--- config.mk ---
export PLATFORM = asap7
export DESIGN_NAME = cubehash_ctrl_param_flat
export DESIGN_NICKNAME = d
export VERILOG_FILES = /design/src/rtl/cubehash_ctrl_param_if.sv /design/src/rtl/cubehash_ctrl_param.sv /design/src/flat_wrapper.sv
export SDC_FILE = /design/constraint.sdc
export NUM_CORES = 1
export LEC_CHECK = 0
export BUFFER_PORTS_ARGS = -buffer_cell BUFx4_ASAP7_75t_R
export CAP_MARGIN = 20
export CORE_MARGIN = 1.2
export CORE_UTILIZATION = 35
export CORNER = BC
export DETAILED_ROUTE_END_ITERATION = 7
export GPL_ROUTABILITY_DRIVEN = 0
export SYNTH_ARGS = -nofsm -noshare
export SYNTH_HDL_FRONTEND = slang
export SYNTH_SLANG_ARGS = --single-unit
--- constraint.sdc ---
# times in ps, capacitances in fF
create_clock -name clk -period 305 [get_ports clk]
set_input_delay 15.25 -clock clk [delete_from_list [all_inputs] [get_ports clk]]
set_output_delay 15.25 -clock clk [all_outputs]
set_load 5 [all_outputs]
--- src/rtl/cubehash_ctrl_param_if.sv ---
// Control/handshake bundle between the CubeHash controller and its neighbours.
// master = controller side, slave = block buffer / datapath / consumer side.
interface cubehash_ctrl_param_if #(
  parameter int BCNT_W = 16
);
  logic              start;
  logic              abort;
  logic              blk_valid;
  logic              blk_last;
  logic              blk_ready;
  logic              load_iv;
  logic              round_en;
  logic              xor_blk;
  logic              xor_fin;
  logic              out_valid;
  logic              out_ready;
  logic              busy;
  logic              err;
  logic [BCNT_W-1:0] blk_count;

  modport master (
    input  start, abort, blk_valid, blk_last, out_ready,
    output blk_ready, load_iv, round_en, xor_blk, xor_fin, out_valid, busy, err, blk_count
  );

  modport slave (
    output start, abort, blk_valid, blk_last, out_ready,
    input  blk_ready, load_iv, round_en, xor_blk, xor_fin, out_valid, busy, err, blk_count
  );
endinterface

--- src/rtl/cubehash_ctrl_param.sv ---
// Sequencing FSM for the CubeHash round datapath: IV load, init rounds, block
// absorption, final XOR, final rounds and digest handshake.
module cubehash_ctrl_param #(
  parameter int R      = 16,
  parameter int I_MULT = 10,
  parameter int F_MULT = 10,
  parameter int BCNT_W = 16
) (
  input logic                   clk,
  input logic                   rst_n,
  cubehash_ctrl_param_if.master bus
);
  localparam int MM = (I_MULT > F_MULT) ? I_MULT : F_MULT;
  localparam int RW = (R > 1) ? $clog2(R) : 1;
  localparam int PW = (MM > 1) ? $clog2(MM) : 1;
  localparam logic [RW-1:0] RND_LAST  = RW'(R - 1);
  localparam logic [PW-1:0] INIT_LAST = PW'(I_MULT - 1);
  localparam logic [PW-1:0] FIN_LAST  = PW'(F_MULT - 1);

  typedef enum logic [2:0] {IDLE, INIT, WAIT_BLK, ROUND, FIN_XOR, FINAL, OUT} state_e;

  state_e            state_q;
  logic [RW-1:0]     rnd_q;
  logic [PW-1:0]     rep_q;
  logic              last_q;
  logic [BCNT_W-1:0] bcnt_q, bcnt_d;
  logic              rnd_wrap, in_wait, busy, bad_blk;

  assign rnd_wrap = (rnd_q == RND_LAST);
  assign bcnt_d   = (bcnt_q == '1) ? bcnt_q : bcnt_q + 1'b1;
  assign in_wait  = (state_q == WAIT_BLK);
  assign busy     = (state_q != IDLE);
  assign bad_blk  = state_q inside {ROUND, FIN_XOR, FINAL, OUT};

  always_ff @(posedge clk or negedge rst_n) begin
    if (!rst_n) begin
      state_q <= IDLE;
      rnd_q   <= '0;
      rep_q   <= '0;
      last_q  <= 1'b0;
      bcnt_q  <= '0;
    end else if (bus.abort) begin
      state_q <= IDLE;
      rnd_q   <= '0;
      rep_q   <= '0;
      last_q  <= 1'b0;
      bcnt_q  <= '0;
    end else begin
      case (state_q)
        IDLE: if (bus.start) begin
          state_q <= INIT;
          rnd_q   <= '0;
          rep_q   <= '0;
          last_q  <= 1'b0;
          bcnt_q  <= '0;
        end
        INIT: if (rnd_wrap) begin
          rnd_q <= '0;
          if (rep_q == INIT_LAST) begin
            rep_q   <= '0;
            state_q <= WAIT_BLK;
          end else begin
            rep_q <= rep_q + 1'b1;
          end
        end else begin
          rnd_q <= rnd_q + 1'b1;
        end
        WAIT_BLK: if (bus.blk_valid) begin
          last_q  <= bus.blk_last;
          bcnt_q  <= bcnt_d;
          state_q <= ROUND;
        end
        ROUND: if (rnd_wrap) begin
          rnd_q   <= '0;
          state_q <= last_q ? FIN_XOR : WAIT_BLK;
        end else begin
          rnd_q <= rnd_q + 1'b1;
        end
        FIN_XOR: state_q <= FINAL;
        FINAL: if (rnd_wrap) begin
          rnd_q <= '0;
          if (rep_q == FIN_LAST) begin
            rep_q   <= '0;
            state_q <= OUT;
          end else begin
            rep_q <= rep_q + 1'b1;
          end
        end else begin
          rnd_q <= rnd_q + 1'b1;
        end
        OUT: if (bus.out_ready) state_q <= IDLE;
        default: state_q <= IDLE;
      endcase
    end
  end

  // abort suppresses every strobe and error in its cycle; level outputs follow state
  assign bus.busy      = busy;
  assign bus.blk_ready = in_wait;
  assign bus.out_valid = (state_q == OUT);
  assign bus.blk_count = bcnt_q;
  assign bus.round_en  = !bus.abort && (state_q inside {INIT, ROUND, FINAL});
  assign bus.xor_fin   = !bus.abort && (state_q == FIN_XOR);
  assign bus.load_iv   = rst_n && !bus.abort && (state_q == IDLE) && bus.start;
  assign bus.xor_blk   = !bus.abort && in_wait && bus.blk_valid;
  assign bus.err       = !bus.abort && ((bus.start && busy) ||
                                        (bus.blk_valid && bad_blk) ||
                                        (bus.blk_last && !bus.blk_valid && in_wait));
endmodule

--- src/flat_wrapper.sv ---
// flat-port wrapper written by rule: the top's interface ports become plain ports
module cubehash_ctrl_param_flat 
#(
  parameter int R      = 16,
  parameter int I_MULT = 10,
  parameter int F_MULT = 10,
  parameter int BCNT_W = 16
)
  (clk, rst_n, bus_start, bus_abort, bus_blk_valid, bus_blk_last, bus_out_ready, bus_blk_ready, bus_load_iv, bus_round_en, bus_xor_blk, bus_xor_fin, bus_out_valid, bus_busy, bus_err, bus_blk_count);
  cubehash_ctrl_param_if #(.BCNT_W(BCNT_W)) bus_i ();
  input logic clk;
  input logic rst_n;
  input wire logic [$bits(bus_i.start)-1:0] bus_start;
  input wire logic [$bits(bus_i.abort)-1:0] bus_abort;
  input wire logic [$bits(bus_i.blk_valid)-1:0] bus_blk_valid;
  input wire logic [$bits(bus_i.blk_last)-1:0] bus_blk_last;
  input wire logic [$bits(bus_i.out_ready)-1:0] bus_out_ready;
  output wire logic [$bits(bus_i.blk_ready)-1:0] bus_blk_ready;
  output wire logic [$bits(bus_i.load_iv)-1:0] bus_load_iv;
  output wire logic [$bits(bus_i.round_en)-1:0] bus_round_en;
  output wire logic [$bits(bus_i.xor_blk)-1:0] bus_xor_blk;
  output wire logic [$bits(bus_i.xor_fin)-1:0] bus_xor_fin;
  output wire logic [$bits(bus_i.out_valid)-1:0] bus_out_valid;
  output wire logic [$bits(bus_i.busy)-1:0] bus_busy;
  output wire logic [$bits(bus_i.err)-1:0] bus_err;
  output wire logic [$bits(bus_i.blk_count)-1:0] bus_blk_count;
  assign bus_i.start = bus_start;
  assign bus_i.abort = bus_abort;
  assign bus_i.blk_valid = bus_blk_valid;
  assign bus_i.blk_last = bus_blk_last;
  assign bus_i.out_ready = bus_out_ready;
  assign bus_blk_ready = bus_i.blk_ready;
  assign bus_load_iv = bus_i.load_iv;
  assign bus_round_en = bus_i.round_en;
  assign bus_xor_blk = bus_i.xor_blk;
  assign bus_xor_fin = bus_i.xor_fin;
  assign bus_out_valid = bus_i.out_valid;
  assign bus_busy = bus_i.busy;
  assign bus_err = bus_i.err;
  assign bus_blk_count = bus_i.blk_count;
  cubehash_ctrl_param #(.R(R), .I_MULT(I_MULT), .F_MULT(F_MULT), .BCNT_W(BCNT_W)) u_core (.clk(clk), .rst_n(rst_n), .bus(bus_i));
endmodule
==> summary.txt, run 1 <==
Place
  – I/O Buffers: 30
  – Placed Cells: 333
  – Post-DP HPWL: 452 µm
  – Placed inst area: 33.9 µm²

Run
  – Max Cap Violations: 0

Layout
  – Finished Cell Area: 34.5 µm²
  – Area growth, synth to finish: 20.7%
  – Non-filler cells, final: 340
  – Share of layout cells above drive strength 1: 0.286
  – Antenna diodes: 0
  – # nets final: 284
  – # fillers: 420
  – Register Area: 10.6 µm²
  – Fin util: 0.445
  – Area of the multi-input gates: 15.6 µm²

Floorplanning
  – Die ar.: 131 µm²
  – Initial Util: 0.369
  – Area of the core: 77.4 µm²
  – Ports: 31
  – DIE WIDTH: 11.4 µm
  – Die height: 11.4 µm
  – Site Rows: 32

Timing
  – Skew final: 3.99 ps
  – Final hold viol count: 0
  – Setup TNS Final: 0 ps
  – Final period util: 0.824
  – Max frequency: 3980 MHz
  – Slew HR: 0.713
  – Final Setup Violations: 0
  – Period minus WS final: 251 ps
  – Worst-margin pin slew: 91.8 ps
  – Max Slew Vio Count: 0
  – Unrepaired setup endpoints after global routing: false

Clocking
  – Root buffer cell: BUFx2
  – CTS Buf Count: 3
  – TritonCTS clock tree: built
  – Clock-pin slew on the worst setup and hold paths: 36 ps
  – Max Root-Sink Buffers: 2
  – Clock sinks: 28
  – CTS H-tree depth: 1
  – Worst-Skew Late Latency: 39 ps

Synth
  – YS warnings: 1
  – Post-synth ARST share: 1.00
  – Mean Syn Cell Area: 0.129 µm²
  – Synth area leader: DFFASRHQNx1
  – Count of cell types in the netlist: 30
  – Top-area cell type share of the netlist area: 0.371
  – Sequential area share after synthesis: 0.371
  – Ys flop type: DFFASRHQNx1
  – Dominant cells by area after synthesis: DFFASRHQNx1 37%, AO21x1 5.8%, INVx1 5.1%, NOR2x1 4.6%, AO32x1 4.1%
  – Cell area after synthesis: 28.6 µm²
  – Yosys reg bits: 28
  – Instance count of the mapped netlist: 222

GRT
  – Global route overflow: 0
  – GRT Util Overall: 0.0546
  – Vias in the first global route: 2,005
  – Largest net degree at the start of global routing: 29
  – First-pass GRT wire length: 979 µm

Detailed routing
  – Post-Route WL: 603 µm
  – Number of vias per cell: 6.76
  – M3 Routed Length: 293 µm
  – M4 routed WL: 39 µm
  – First DRT Iteration DRCs: 82
  – Wl on M2: 256 µm
  – Pre-Repair DR Iteration Count: 4
  – Number of remaining DRC errors: 0
  – Via count: 2,299
  – Final ANT Viol Nets: 0
  – DR WL/cell: 1.77 µm

Critical path
  – Worst reg2reg endpoint: u_core.bus.blk_count[10]$_DFFE_PN0P_
  – Crit. Startpoint: u_core.state_q[1]$_DFFE_PN0P_
  – Worst reg2reg setup slack: 61 ps
  – Endpoint type of the worst setup path: primary output
  – Crit path max fanout: 12
  – R2R Path Start: u_core.state_q[2]$_DFFE_PN0P_
  – Critical Path RT: 290 ps
  – Worst R2R Path Depth: 5
  – Critical path class: flop to primary output
  – Crit start category: flop
  – Crit path DAT: 236 ps
  – Setup crit end: bus_xor_blk

Outcome
  – Status: finished clean

Min path
  – Worst hold path class: input pin to flop

Power
  – Clock Power Share: 0.193
  – VDD IR-drop max: 2490 µV
  – Pwr/cell area: 10,900 nW/µm²
  – Leak Pwr: 0.0174 µW
  – Switching Fraction: 0.447
  – Int Pwr: 208 µW
  – Sequential Power Share: 0.309
  – P_sw: 168 µW
  – Gate power share: 0.498
## how the worst min path moves through the flow
stage / from / end / depth (start not counted)
5_1_grt: bus_abort / u_core.bus.blk_count[14]$_DFFE_PN0P_ / 3
3_3_place_gp: rst_n / u_core.rnd_q[1]$_DFFE_PN0P_ / 1
6_report: bus_abort / u_core.bus.blk_count[14]$_DFFE_PN0P_ / 3
2_1_floorplan: rst_n / u_core.bus.blk_count[0]$_DFFE_PN0P_ / 0
3_5_place_dp: rst_n / u_core.rnd_q[1]$_DFFE_PN0P_ / 1
4_1_cts: bus_abort / u_core.bus.blk_count[14]$_DFFE_PN0P_ / 3
## power by group through the flow
stage / clock network, µW / logic, µW / registers [µW]
final: 72.4 / 187 / 116
after global routing: 77.4 / 196 / 117
after CTS: 74.0 / 187 / 116
after detailed placement: 0 / 186 / 118
after global placement: 0 / 185 / 118
after floorplan: 0 / 164 / 111
## cells in the mapped netlist (2+ instances only)
master / number
OR4x1: 8
AO21x1: 19
AOI21x1: 3
OA211x2: 6
DFFASRHQNx1: 28
AND3x1: 12
BUFx2: 9
OR5x1: 2
AO32x1: 10
AOI211x1: 3
NAND2x1: 5
AND5x1: 2
AND2x2: 13
AO221x1: 4
OAI21x1: 3
AO31x2: 4
AND4x1: 7
OR3x1: 13
OA21x2: 6
OR2x2: 8
INVx1: 33
NOR2x1: 15
OAI22x1: 2
## placed cells by master (no fill, tap or decap), types with 2 or more instances in the layout
master,instances
OAI21x1,3
OR5x1,2
OR2x2,8
TIEHIx1,28
AO31x2,4
OR4x1,8
AO21x1,19
AND2x2,13
DFFASRHQNx1,28
AOI211x1,3
NOR2x1,15
AND3x1,12
OAI22x1,2
AND4x1,7
OA21x2,6
BUFx2,6
BUFx4,30
AO32x1,10
AOI21x1,3
OR3x1,13
INVx1,33
AO221x1,4
NAND2x1,5
AND5x1,2
OA211x2,6
## area by class of cell
| cell class | count | area share |
|---|---|---|
| multi-input combinational | 149 | 0.452 |
| tap | 64 | 0.0541 |
| sequential | 28 | 0.308 |
| tie | 28 | 0.0355 |
| inverter | 33 | 0.0418 |
| timing repair buffer | 34 | 0.0976 |
| clock buffer | 4 | 0.0114 |
## registers in the layout (all words and copies together) (netlist names)
name and cells:
u_core.rnd_q 4, u_core.last_q 1, u_core.rep_q 4, u_core.state_q 3, u_core.bus.blk_count 16
## critical path: stages (launching register included)
cell and delay, ps:
DFFASRHQNx1 45, BUFx3 22, INVx1 31, AND4x1 50
AND2x2 24, BUFx4 21
## stage by stage
| stage | setup slack, ps | hold WS, ps | total power (µW) |
|---|---|---|---|
| floorplan | 107 | -1.65 | 276 |
| global placement | 72.0 | 25.6 | 304 |
| detailed placement | 69.3 | 26.0 | 304 |
| CTS | 54.1 | 1.74 | 377 |
| global route | 43.4 | 1.07 | 390 |
| finish | 53.7 | 2.75 | 375 |
## repair_timing
item,in CTS,in global routing
gates resized for setup,0,0
hold buffers,3,0
hold endpoints to repair,29,0
setup endpoints to repair,0,0
setup buffers,0,0
## cells by family after synthesis
family / count (synthesis) / share of synthesized area
AO/OA/AOI/OAI: 62 / 0.264
AND/OR/NAND/NOR: 87 / 0.282
other: 1 / 0.00153
flip-flops: 28 / 0.371
buffers and inverters: 44 / 0.0816
## routing by layer
| metal | share of wire | up-vias | track usage |
|---|---|---|---|
| M1 | - | 877 | - |
| M3 | 0.49 | 99 | 0.105 |
| M5 | 0.022 | 0 | 0.0139 |
| M6 | 0 | 0 | 0 |
| M2 | 0.42 | 1303 | 0.133 |
| M4 | 0.065 | 20 | 0.0132 |
| M7 | 0 | - | 0 |
Power figures use the tool's default switching activity.
==> run 2, diff against run 1 <==
--- a/config.mk
+++ b/config.mk
@@ -5,6 +5,7 @@
 export SDC_FILE = /design/constraint.sdc
 export NUM_CORES = 1
 export LEC_CHECK = 0
+export ABC_AREA = 1
 export BUFFER_PORTS_ARGS = -buffer_cell BUFx4_ASAP7_75t_R
 export CAP_MARGIN = 20
 export CORE_MARGIN = 1.2
==> constraint.sdc (replaced) <==
# times in ps, capacitances in fF
create_clock -name clk -period 260 [get_ports clk]
set_input_delay 13 -clock clk [delete_from_list [all_inputs] [get_ports clk]]
set_output_delay 13 -clock clk [all_outputs]
set_load 5 [all_outputs]
==> run 2 against run 1 <==
Register-to-register slack lost 51 ps. Sequential share of layout area shrank 6.1 points. Routed wire length is 5.5% higher.
==> summary.txt, run 2 <==
GRT
  – GRT Util Overall: 0.0510 (was 0.0546)
  – Largest net degree at the start of global routing: 29 (unchanged)
  – Vias in the first global route: 2,339 (was 2,005)
  – Global route overflow: 0 (unchanged)
  – First-pass GRT wire length: 1.10 mm (was 979 µm)

Synth
  – Post-synthesis adder-cell area fraction: 0 (unchanged)
  – Dominant cells by area after synthesis: DFFASRHQNx1 29%, OAI21x1 12%, NAND2x2 8.3%, NAND2x1 8.1%, NOR2x1 6.9% (was DFFASRHQNx1 37%, AO21x1 5.8%, INVx1 5.1%, NOR2x1 4.6%, AO32x1 4.1%)
  – Complex-gate fraction of the synthesized area: 0.177 (was 0.264)
  – Top-area cell type share of the netlist area: 0.288 (was 0.371)
  – Mean Syn Cell Area: 0.131 µm² (was 0.129 µm²)
  – Top-count cell post-synth: OAI21x1 (was INVx1)
  – Yosys reg bits: 28 (unchanged)
  – Post-synth ARST share: 1.00 (unchanged)
  – Count of cell types in the netlist: 27 (was 30)
  – Instance count of the mapped netlist: 280 (was 222)
  – Synth area leader: DFFASRHQNx1 (unchanged)
  – YS warnings: 1 (unchanged)
  – Commonest cells post-synth: 37 x OAI21x1, 34 x NAND2x1, 33 x INVx1 (was 33 x INVx1, 28 x DFFASRHQNx1, 19 x AO21x1)
  – Simple-Gate Fraction of Synth Area: 0.389 (was 0.282)
  – Ys flop type: DFFASRHQNx1 (unchanged)
  – Largest family of logic cells by synthesized area: simple AND/OR/NAND/NOR gates (unchanged)
  – XOR/XNOR Fraction of Synth Area: 0.0523 (was 0)
  – Cell area after synthesis: 36.8 µm² (was 28.6 µm²)
  – Sequential area share after synthesis: 0.288 (was 0.371)

Detailed routing
  – Number of vias per cell: 5.68 (was 6.76)
  – M3 Routed Length: 319 µm (was 293 µm)
  – Number of remaining DRC errors: 0 (unchanged)
  – Via count: 2,357 (was 2,299)
  – Final ANT Viol Nets: 0 (unchanged)
  – First DRT Iteration DRCs: 30 (was 82)
  – Post-Route WL: 636 µm (was 603 µm)
  – Pre-Repair DR Iteration Count: 2 (was 4)
  – Wl on M2: 265 µm (was 256 µm)
  – M4 routed WL: 42 µm (was 39 µm)
  – DR WL/cell: 1.53 µm (was 1.77 µm)

Floorplanning
  – DIE WIDTH: 12.7 µm (was 11.4 µm)
  – Area of the core: 102 µm² (was 77.4 µm²)
  – Initial Util: 0.361 (was 0.369)
  – Site Rows: 37 (was 32)
  – Die height: 12.7 µm (was 11.4 µm)
  – Die ar.: 160 µm² (was 131 µm²)
  – Ports: 31 (unchanged)

Critical path
  – CP max-delay cell: DFFASRHQNx1 (was AND4x1)
  – Critical path class: flop to flop (was flop to primary output)
  – CP Cell Sequence: INVx6 > NOR2x2 > NAND2x2 > INVx4 > NOR2x2 > NOR2x2 > NAND2x2 > BUFx6f > NAND2x2 > OAI21x1 (was BUFx3 > INVx1 > AND4x1 > AND2x2 > BUFx4)
  – Endpoint type of the worst setup path: flop (was primary output)
  – Worst path bufs/invs: 3 (unchanged)
  – Crit start category: flop (unchanged)
  – Largest delay share family, worst path: simple AND/OR/NAND/NOR gates (was buffers and inverters)
  – Crit path max fanout: 24 (was 12)
  – Worst path max stage delay: 74 ps (was 50 ps)
  – Crit path DAT: 275 ps (was 236 ps)
  – Critical Path RT: 285 ps (was 290 ps)

Clocking
  – CTS Buf Count: 3 (unchanged)
  – CTS H-tree depth: 1 (unchanged)
  – Root buffer cell: BUFx2 (unchanged)
  – Worst-Skew Late Latency: 42 ps (was 39 ps)
  – Max Root-Sink Buffers: 2 (unchanged)
  – TritonCTS clock tree: built (unchanged)
  – Clock-pin slew on the worst setup and hold paths: 40 ps (was 36 ps)
  – Clock sinks: 28 (unchanged)
  – # resized after CTS: 0 (unchanged)

Timing
  – PnR worst setup slack: 9.88 ps (was 53.7 ps)
  – Unrepaired setup endpoints after global routing: false (unchanged)
  – Max frequency: 4000 MHz
  – Final hold viol count: 0 (unchanged)
  – Final period util: 0.962
  – Slew HR: 0.695 (was 0.713)
  – Setup TNS Final: 0 ps (unchanged)
  – Max Slew Vio Count: 0 (unchanged)
  – Period minus WS final: 250 ps
  – Skew final: 4.86 ps (was 3.99 ps)
  – Final Setup Violations: 0 (unchanged)
  – Worst-margin pin slew: 97.8 ps (was 91.8 ps)

Layout
  – # nets final: 349 (was 284)
  – Share of layout cells above drive strength 1: 0.317 (was 0.286)
  – Commonest non-fill, non-tap cells in the layout: 37 x OAI21x1, 34 x NAND2x1, 33 x INVx1, 30 x BUFx4, 29 x NOR2x1 (was 33 x INVx1, 30 x BUFx4, 28 x DFFASRHQNx1, 28 x TIEHIx1, 19 x AO21x1)
  – Area growth, synth to finish: 16.8% (was 20.7%)
  – Commonest non-fill, non-tap cell in the layout: OAI21x1 (was INVx1)
  – Antenna diodes: 0 (unchanged)
  – Number of flip-flops in the largest register: 16 (unchanged)
  – Non-filler cells, final: 415 (was 340)
  – # fillers: 547 (was 420)

Power
  – VDD IR-drop max: 3690 µV (was 2490 µV)
  – Leak Pwr: 0.0233 µW (was 0.0174 µW)
  – Pwr/cell area: 13,900 nW/µm² (was 10,900 nW/µm²)

Place
  – Placed Cells: 407 (was 333)
  – I/O Buffers: 30 (unchanged)
  – Post-Place Worst Slack: 25.9 ps (was 69.3 ps)
  – Post-DP HPWL: 509 µm (was 452 µm)

Outcome
  – Status: finished clean (unchanged)

Min path
  – Worst hold path class: input pin to async pin (was input pin to flop)

Run
  – Max Cap Violations: 0 (unchanged)
## run 2: what timing repair did
item / CTS / global route
setup buffers: 0 / 0
hold endpoints to repair: 30 / 0
hold buffers: 4 / 0
## run 2: power by group
part / total (µW) / switching, µW / internal (µW)
registers: 157 / 32.3 / 125
logic: 369 / 246 / 123
clock network: 73.0 / 54.6 / 18.4
total: 599 / 333 / 266
## run 2: final timing paths
path / from / to / slack (ps) / cells past startpoint
max: u_core.state_q[0]$_DFFE_PN0P_ / u_core.bus.blk_count[5]$_DFFE_PN0P_ / 10 / 10
min: rst_n / u_core.bus.blk_count[11]$_DFFE_PN0P_ / 8 / 3
max reg2reg: u_core.state_q[0]$_DFFE_PN0P_ / u_core.bus.blk_count[5]$_DFFE_PN0P_ / 10 / 10
min reg2reg: u_core.bus.blk_count[15]$_DFFE_PN0P_ / u_core.bus.blk_count[15]$_DFFE_PN0P_ / 49 / 1
max in group asynchronous: rst_n / u_core.rnd_q[2]$_DFFE_PN0P_ / 223 / 3
min in group clk: bus_abort / u_core.rnd_q[0]$_DFFE_PN0P_ / 9 / 4
## run 2: final cells by class
class | count | area [µm²] | area share
repair buffers | 38 | 3.82 | 0.0888
flip-flops and latches | 28 | 10.6 | 0.247
tie cells | 28 | 1.22 | 0.0285
well taps | 74 | 2.16 | 0.0502
clock buffers | 3 | 0.219 | 0.00509
inverters | 42 | 2.14 | 0.0498
multi-input cells | 201 | 22.7 | 0.529
clock inverters | 1 | 0.0729 | 0.00170
## run 2: worst reg2reg max path, stage delays in order (launching register included)
cell and delay (ps):
DFFASRHQNx1 74, INVx6 15, NOR2x2 18, NAND2x2 22, INVx4 9, NOR2x2 9, NOR2x2 15, NAND2x2 14
BUFx6f 25, NAND2x2 27, OAI21x1 7
## run 2: kinds of logic after synthesis
family          after synthesis
flops                        28
simple gates                130
buf+inv                      50
compound gates               59
other cells                   1
xor+xnor                     12
## run 2: layer usage
metal / GRT usage / part of all wire
M5: 0.00855 / 0.014
M7: 0 / 0
M2: 0.118 / 0.42
M4: 0.0164 / 0.066
M6: 0 / 0
M3: 0.104 / 0.50
## run 2: per-stage QoR
stage                     hold WS (ps)  cell area (µm²)  total power [µW]   util
after floorplan                  -3.90             38.0               508      -
after global placement            24.5             42.4               530  0.416
after detailed placement          24.0             42.4               531  0.416
after CTS                         7.05             43.0               607  0.422
after global routing              7.70             43.0               627  0.422
final                             8.32             43.0               599  0.422
==> run 3, diff against run 2 <==
--- a/config.mk
+++ b/config.mk
@@ -5,7 +5,6 @@
 export SDC_FILE = /design/constraint.sdc
 export NUM_CORES = 1
 export LEC_CHECK = 0
-export ABC_AREA = 1
 export BUFFER_PORTS_ARGS = -buffer_cell BUFx4_ASAP7_75t_R
 export CAP_MARGIN = 20
 export CORE_MARGIN = 1.2
==> run 3 against run 2 <==
Die area down 18%. Critical endpoint is now bus_err. Cell count down 17%. Global-route usage grew 0.41 points. Design area down 19%. First-iteration DRC count grew to 3.2 times the previous value. Sequential share of layout area up 5.7 points.
==> summary.txt, run 3 (synthesis gave the netlist of run 1 again) <==
Outcome
  – Status: finished clean (unchanged)

Place
  – Placed inst area: 34.2 µm² (was 42.4 µm²)
  – Post-DP HPWL: 455 µm (was 509 µm)
  – I/O Buffers: 30 (unchanged)
  – Placed Cells: 337 (was 407)

Critical path
  – Critical path class: flop to primary output (was flop to flop)
  – Crit path max fanout: 6 (was 24)
  – Worst path bufs/invs: 2 (was 3)
  – CP max-delay cell: DFFASRHQNx1 (unchanged)
  – Critical Path RT: 247 ps (was 285 ps)
  – Worst path max stage delay: 56 ps (was 74 ps)
  – Crit path DAT: 213 ps (was 275 ps)
  – Crit start category: flop (unchanged)
  – CP Cell Sequence: INVx1 > AND4x1 > AO21x1 > AO221x1 > AND2x2 > BUFx4 (was INVx6 > NOR2x2 > NAND2x2 > INVx4 > NOR2x2 > NOR2x2 > NAND2x2 > BUFx6f > NAND2x2 > OAI21x1)
  – Endpoint type of the worst setup path: primary output (was flop)
  – Largest delay share family, worst path: flip-flops (was simple AND/OR/NAND/NOR gates)

Power
  – Clock Power Share: 0.190 (was 0.122)
  – Leak Pwr: 0.0179 µW (was 0.0233 µW)
  – Gate power share: 0.521 (was 0.616)
  – Int Pwr: 249 µW (was 266 µW)
  – Pwr/cell area: 12,900 nW/µm² (was 13,900 nW/µm²)
  – VDD IR-drop max: 3250 µV (was 3690 µV)
  – Sequential Power Share: 0.289 (was 0.262)
  – P_sw: 200 µW (was 333 µW)
  – Switching Fraction: 0.446 (was 0.556)

Min path
  – Worst hold path class: input pin to flop (was input pin to async pin)

Layout
  – Finished Cell Area: 34.9 µm² (was 43.0 µm²)
  – # nets final: 289 (was 349)
  – Commonest non-fill, non-tap cells in the layout: 33 x INVx1, 30 x BUFx4, 28 x DFFASRHQNx1, 28 x TIEHIx1, 19 x AO21x1 (was 37 x OAI21x1, 34 x NAND2x1, 33 x INVx1, 30 x BUFx4, 29 x NOR2x1)
  – Share of layout cells above drive strength 1: 0.299 (was 0.317)
  – # fillers: 430 (was 547)
  – Non-filler cells, final: 345 (was 415)
  – Area of the multi-input gates: 15.6 µm² (was 22.7 µm²)
  – Register Area: 10.6 µm² (unchanged)
  – Number of flip-flops in the largest register: 16 (unchanged)
  – Antenna diodes: 0 (unchanged)
  – Commonest non-fill, non-tap cell in the layout: INVx1 (was OAI21x1)
  – Area growth, synth to finish: 22.2% (was 16.8%)

GRT
  – First-pass GRT wire length: 984 µm (was 1.10 mm)
  – Vias in the first global route: 2,078 (was 2,339)
  – Largest net degree at the start of global routing: 29 (unchanged)
  – Global route overflow: 0 (unchanged)
  – GRT Util Overall: 0.0551 (was 0.0510)

Run
  – Max Cap Violations: 0 (unchanged)

Timing
  – Slew HR: 0.715 (was 0.695)
  – Max Slew Vio Count: 0 (unchanged)
  – Period minus WS final: 226 ps (was 250 ps)
  – Skew final: 3.97 ps (was 4.86 ps)
  – Worst-margin pin slew: 91.1 ps (was 97.8 ps)
  – Final Setup Violations: 0 (unchanged)
  – Setup TNS Final: 0 ps (unchanged)
  – Max frequency: 4430 MHz (was 4000 MHz)
  – Final period util: 0.869 (was 0.962)
  – Unrepaired setup endpoints after global routing: false (unchanged)
  – Final hold viol count: 0 (unchanged)

Floorplanning
  – Die height: 11.4 µm (was 12.7 µm)
  – DIE WIDTH: 11.4 µm (was 12.7 µm)
  – Site Rows: 32 (was 37)
  – Ports: 31 (unchanged)
  – Area of the core: 77.4 µm² (was 102 µm²)
  – Initial Util: 0.369 (was 0.361)
  – Die ar.: 131 µm² (was 160 µm²)

Clocking
  – Clock sinks: 28 (unchanged)
  – # resized after CTS: 0 (unchanged)
  – Worst-Skew Late Latency: 40 ps (was 42 ps)
  – TritonCTS clock tree: built (unchanged)
  – Clock-pin slew on the worst setup and hold paths: 37 ps (was 40 ps)
  – CTS H-tree depth: 1 (unchanged)
  – Root buffer cell: BUFx2 (unchanged)
  – Max Root-Sink Buffers: 2 (unchanged)
  – CTS Buf Count: 3 (unchanged)

Detailed routing
  – First DRT Iteration DRCs: 97 (was 30)
  – Final ANT Viol Nets: 0 (unchanged)
  – Number of remaining DRC errors: 0 (unchanged)
  – DR WL/cell: 1.74 µm (was 1.53 µm)
  – Number of vias per cell: 6.79 (was 5.68)
  – Pre-Repair DR Iteration Count: 3 (was 2)
  – Post-Route WL: 599 µm (was 636 µm)
  – Via count: 2,342 (was 2,357)
run 3: layer usage:
layer / global-route usage / routed length (µm) / up-vias
M1: - / - / 887
M2: 0.134 / 249 / 1285
M3: 0.106 / 284 / 147
M4: 0.0117 / 47 / 23
M5: 0.0151 / 18 / 0
M6: 0 / 0 / 0
M7: 0 / 0 / -
run 3: power by group through the flow:
stage | clock network (µW) | registers [µW] | logic [µW]
finish | 85.6 | 130 | 234
global route | 91.3 | 131 | 244
CTS | 86.6 | 130 | 234
detailed placement | 0 | 133 | 232
global placement | 0 | 133 | 232
floorplan | 0 | 131 | 193
run 3: final cells by class:
| class | instances | share of cell area |
|---|---|---|
| Inverter | 33 | 0.0413 |
| Timing Repair Buffer | 39 | 0.109 |
| Sequential cell | 28 | 0.304 |
| Clock buffer | 4 | 0.0113 |
| Tie cell | 28 | 0.0351 |
| Multi-Input combinational cell | 149 | 0.446 |
| Tap cell | 64 | 0.0534 |
run 3: worst paths after layout:
kind                                                      start                                    to  slack [ps]  cells past startpoint
min in group asynchronous                                 rst_n           u_core.rnd_q[1]$_DFFE_PN0P_          10                      3
min reg2reg                u_core.bus.blk_count[11]$_DFFE_PN0P_  u_core.bus.blk_count[11]$_DFFE_PN0P_          47                      1
max reg2reg                       u_core.state_q[2]$_DFFE_PN0P_           u_core.rep_q[2]$_DFFE_PN0P_          42                      6
min                                                bus_blk_last             u_core.last_q$_DFFE_PN0P_          10                      4
max in group asynchronous                                 rst_n  u_core.bus.blk_count[10]$_DFFE_PN0P_         227                      3
max                               u_core.state_q[1]$_DFFE_PN0P_                               bus_err          34                      6
run 3: repair_timing:
action                    in CTS  in global routing
hold endpoints to repair      30                  0
hold buffers                   4                  0
setup buffers                  0                  0
run 3: worst register-to-register path: stages, from the launching register on:
cell and delay, ps:
DFFASRHQNx1 56, BUFx3 24, AND4x1 31, NOR2x1 29
NAND2x1 31, AND4x1 26, AO21x1 12
run 3: through the flow:
stage	hold WS [ps]	total power [µW]	util	setup slack, ps
global placement	23.5	365	0.442	48.4
detailed placement	23.5	365	0.442	45.3
finish	9.56	450	0.451	34.2
CTS	8.71	450	0.451	32.0
floorplan	-3.90	324	-	61.7
global route	8.88	467	0.451	23.0
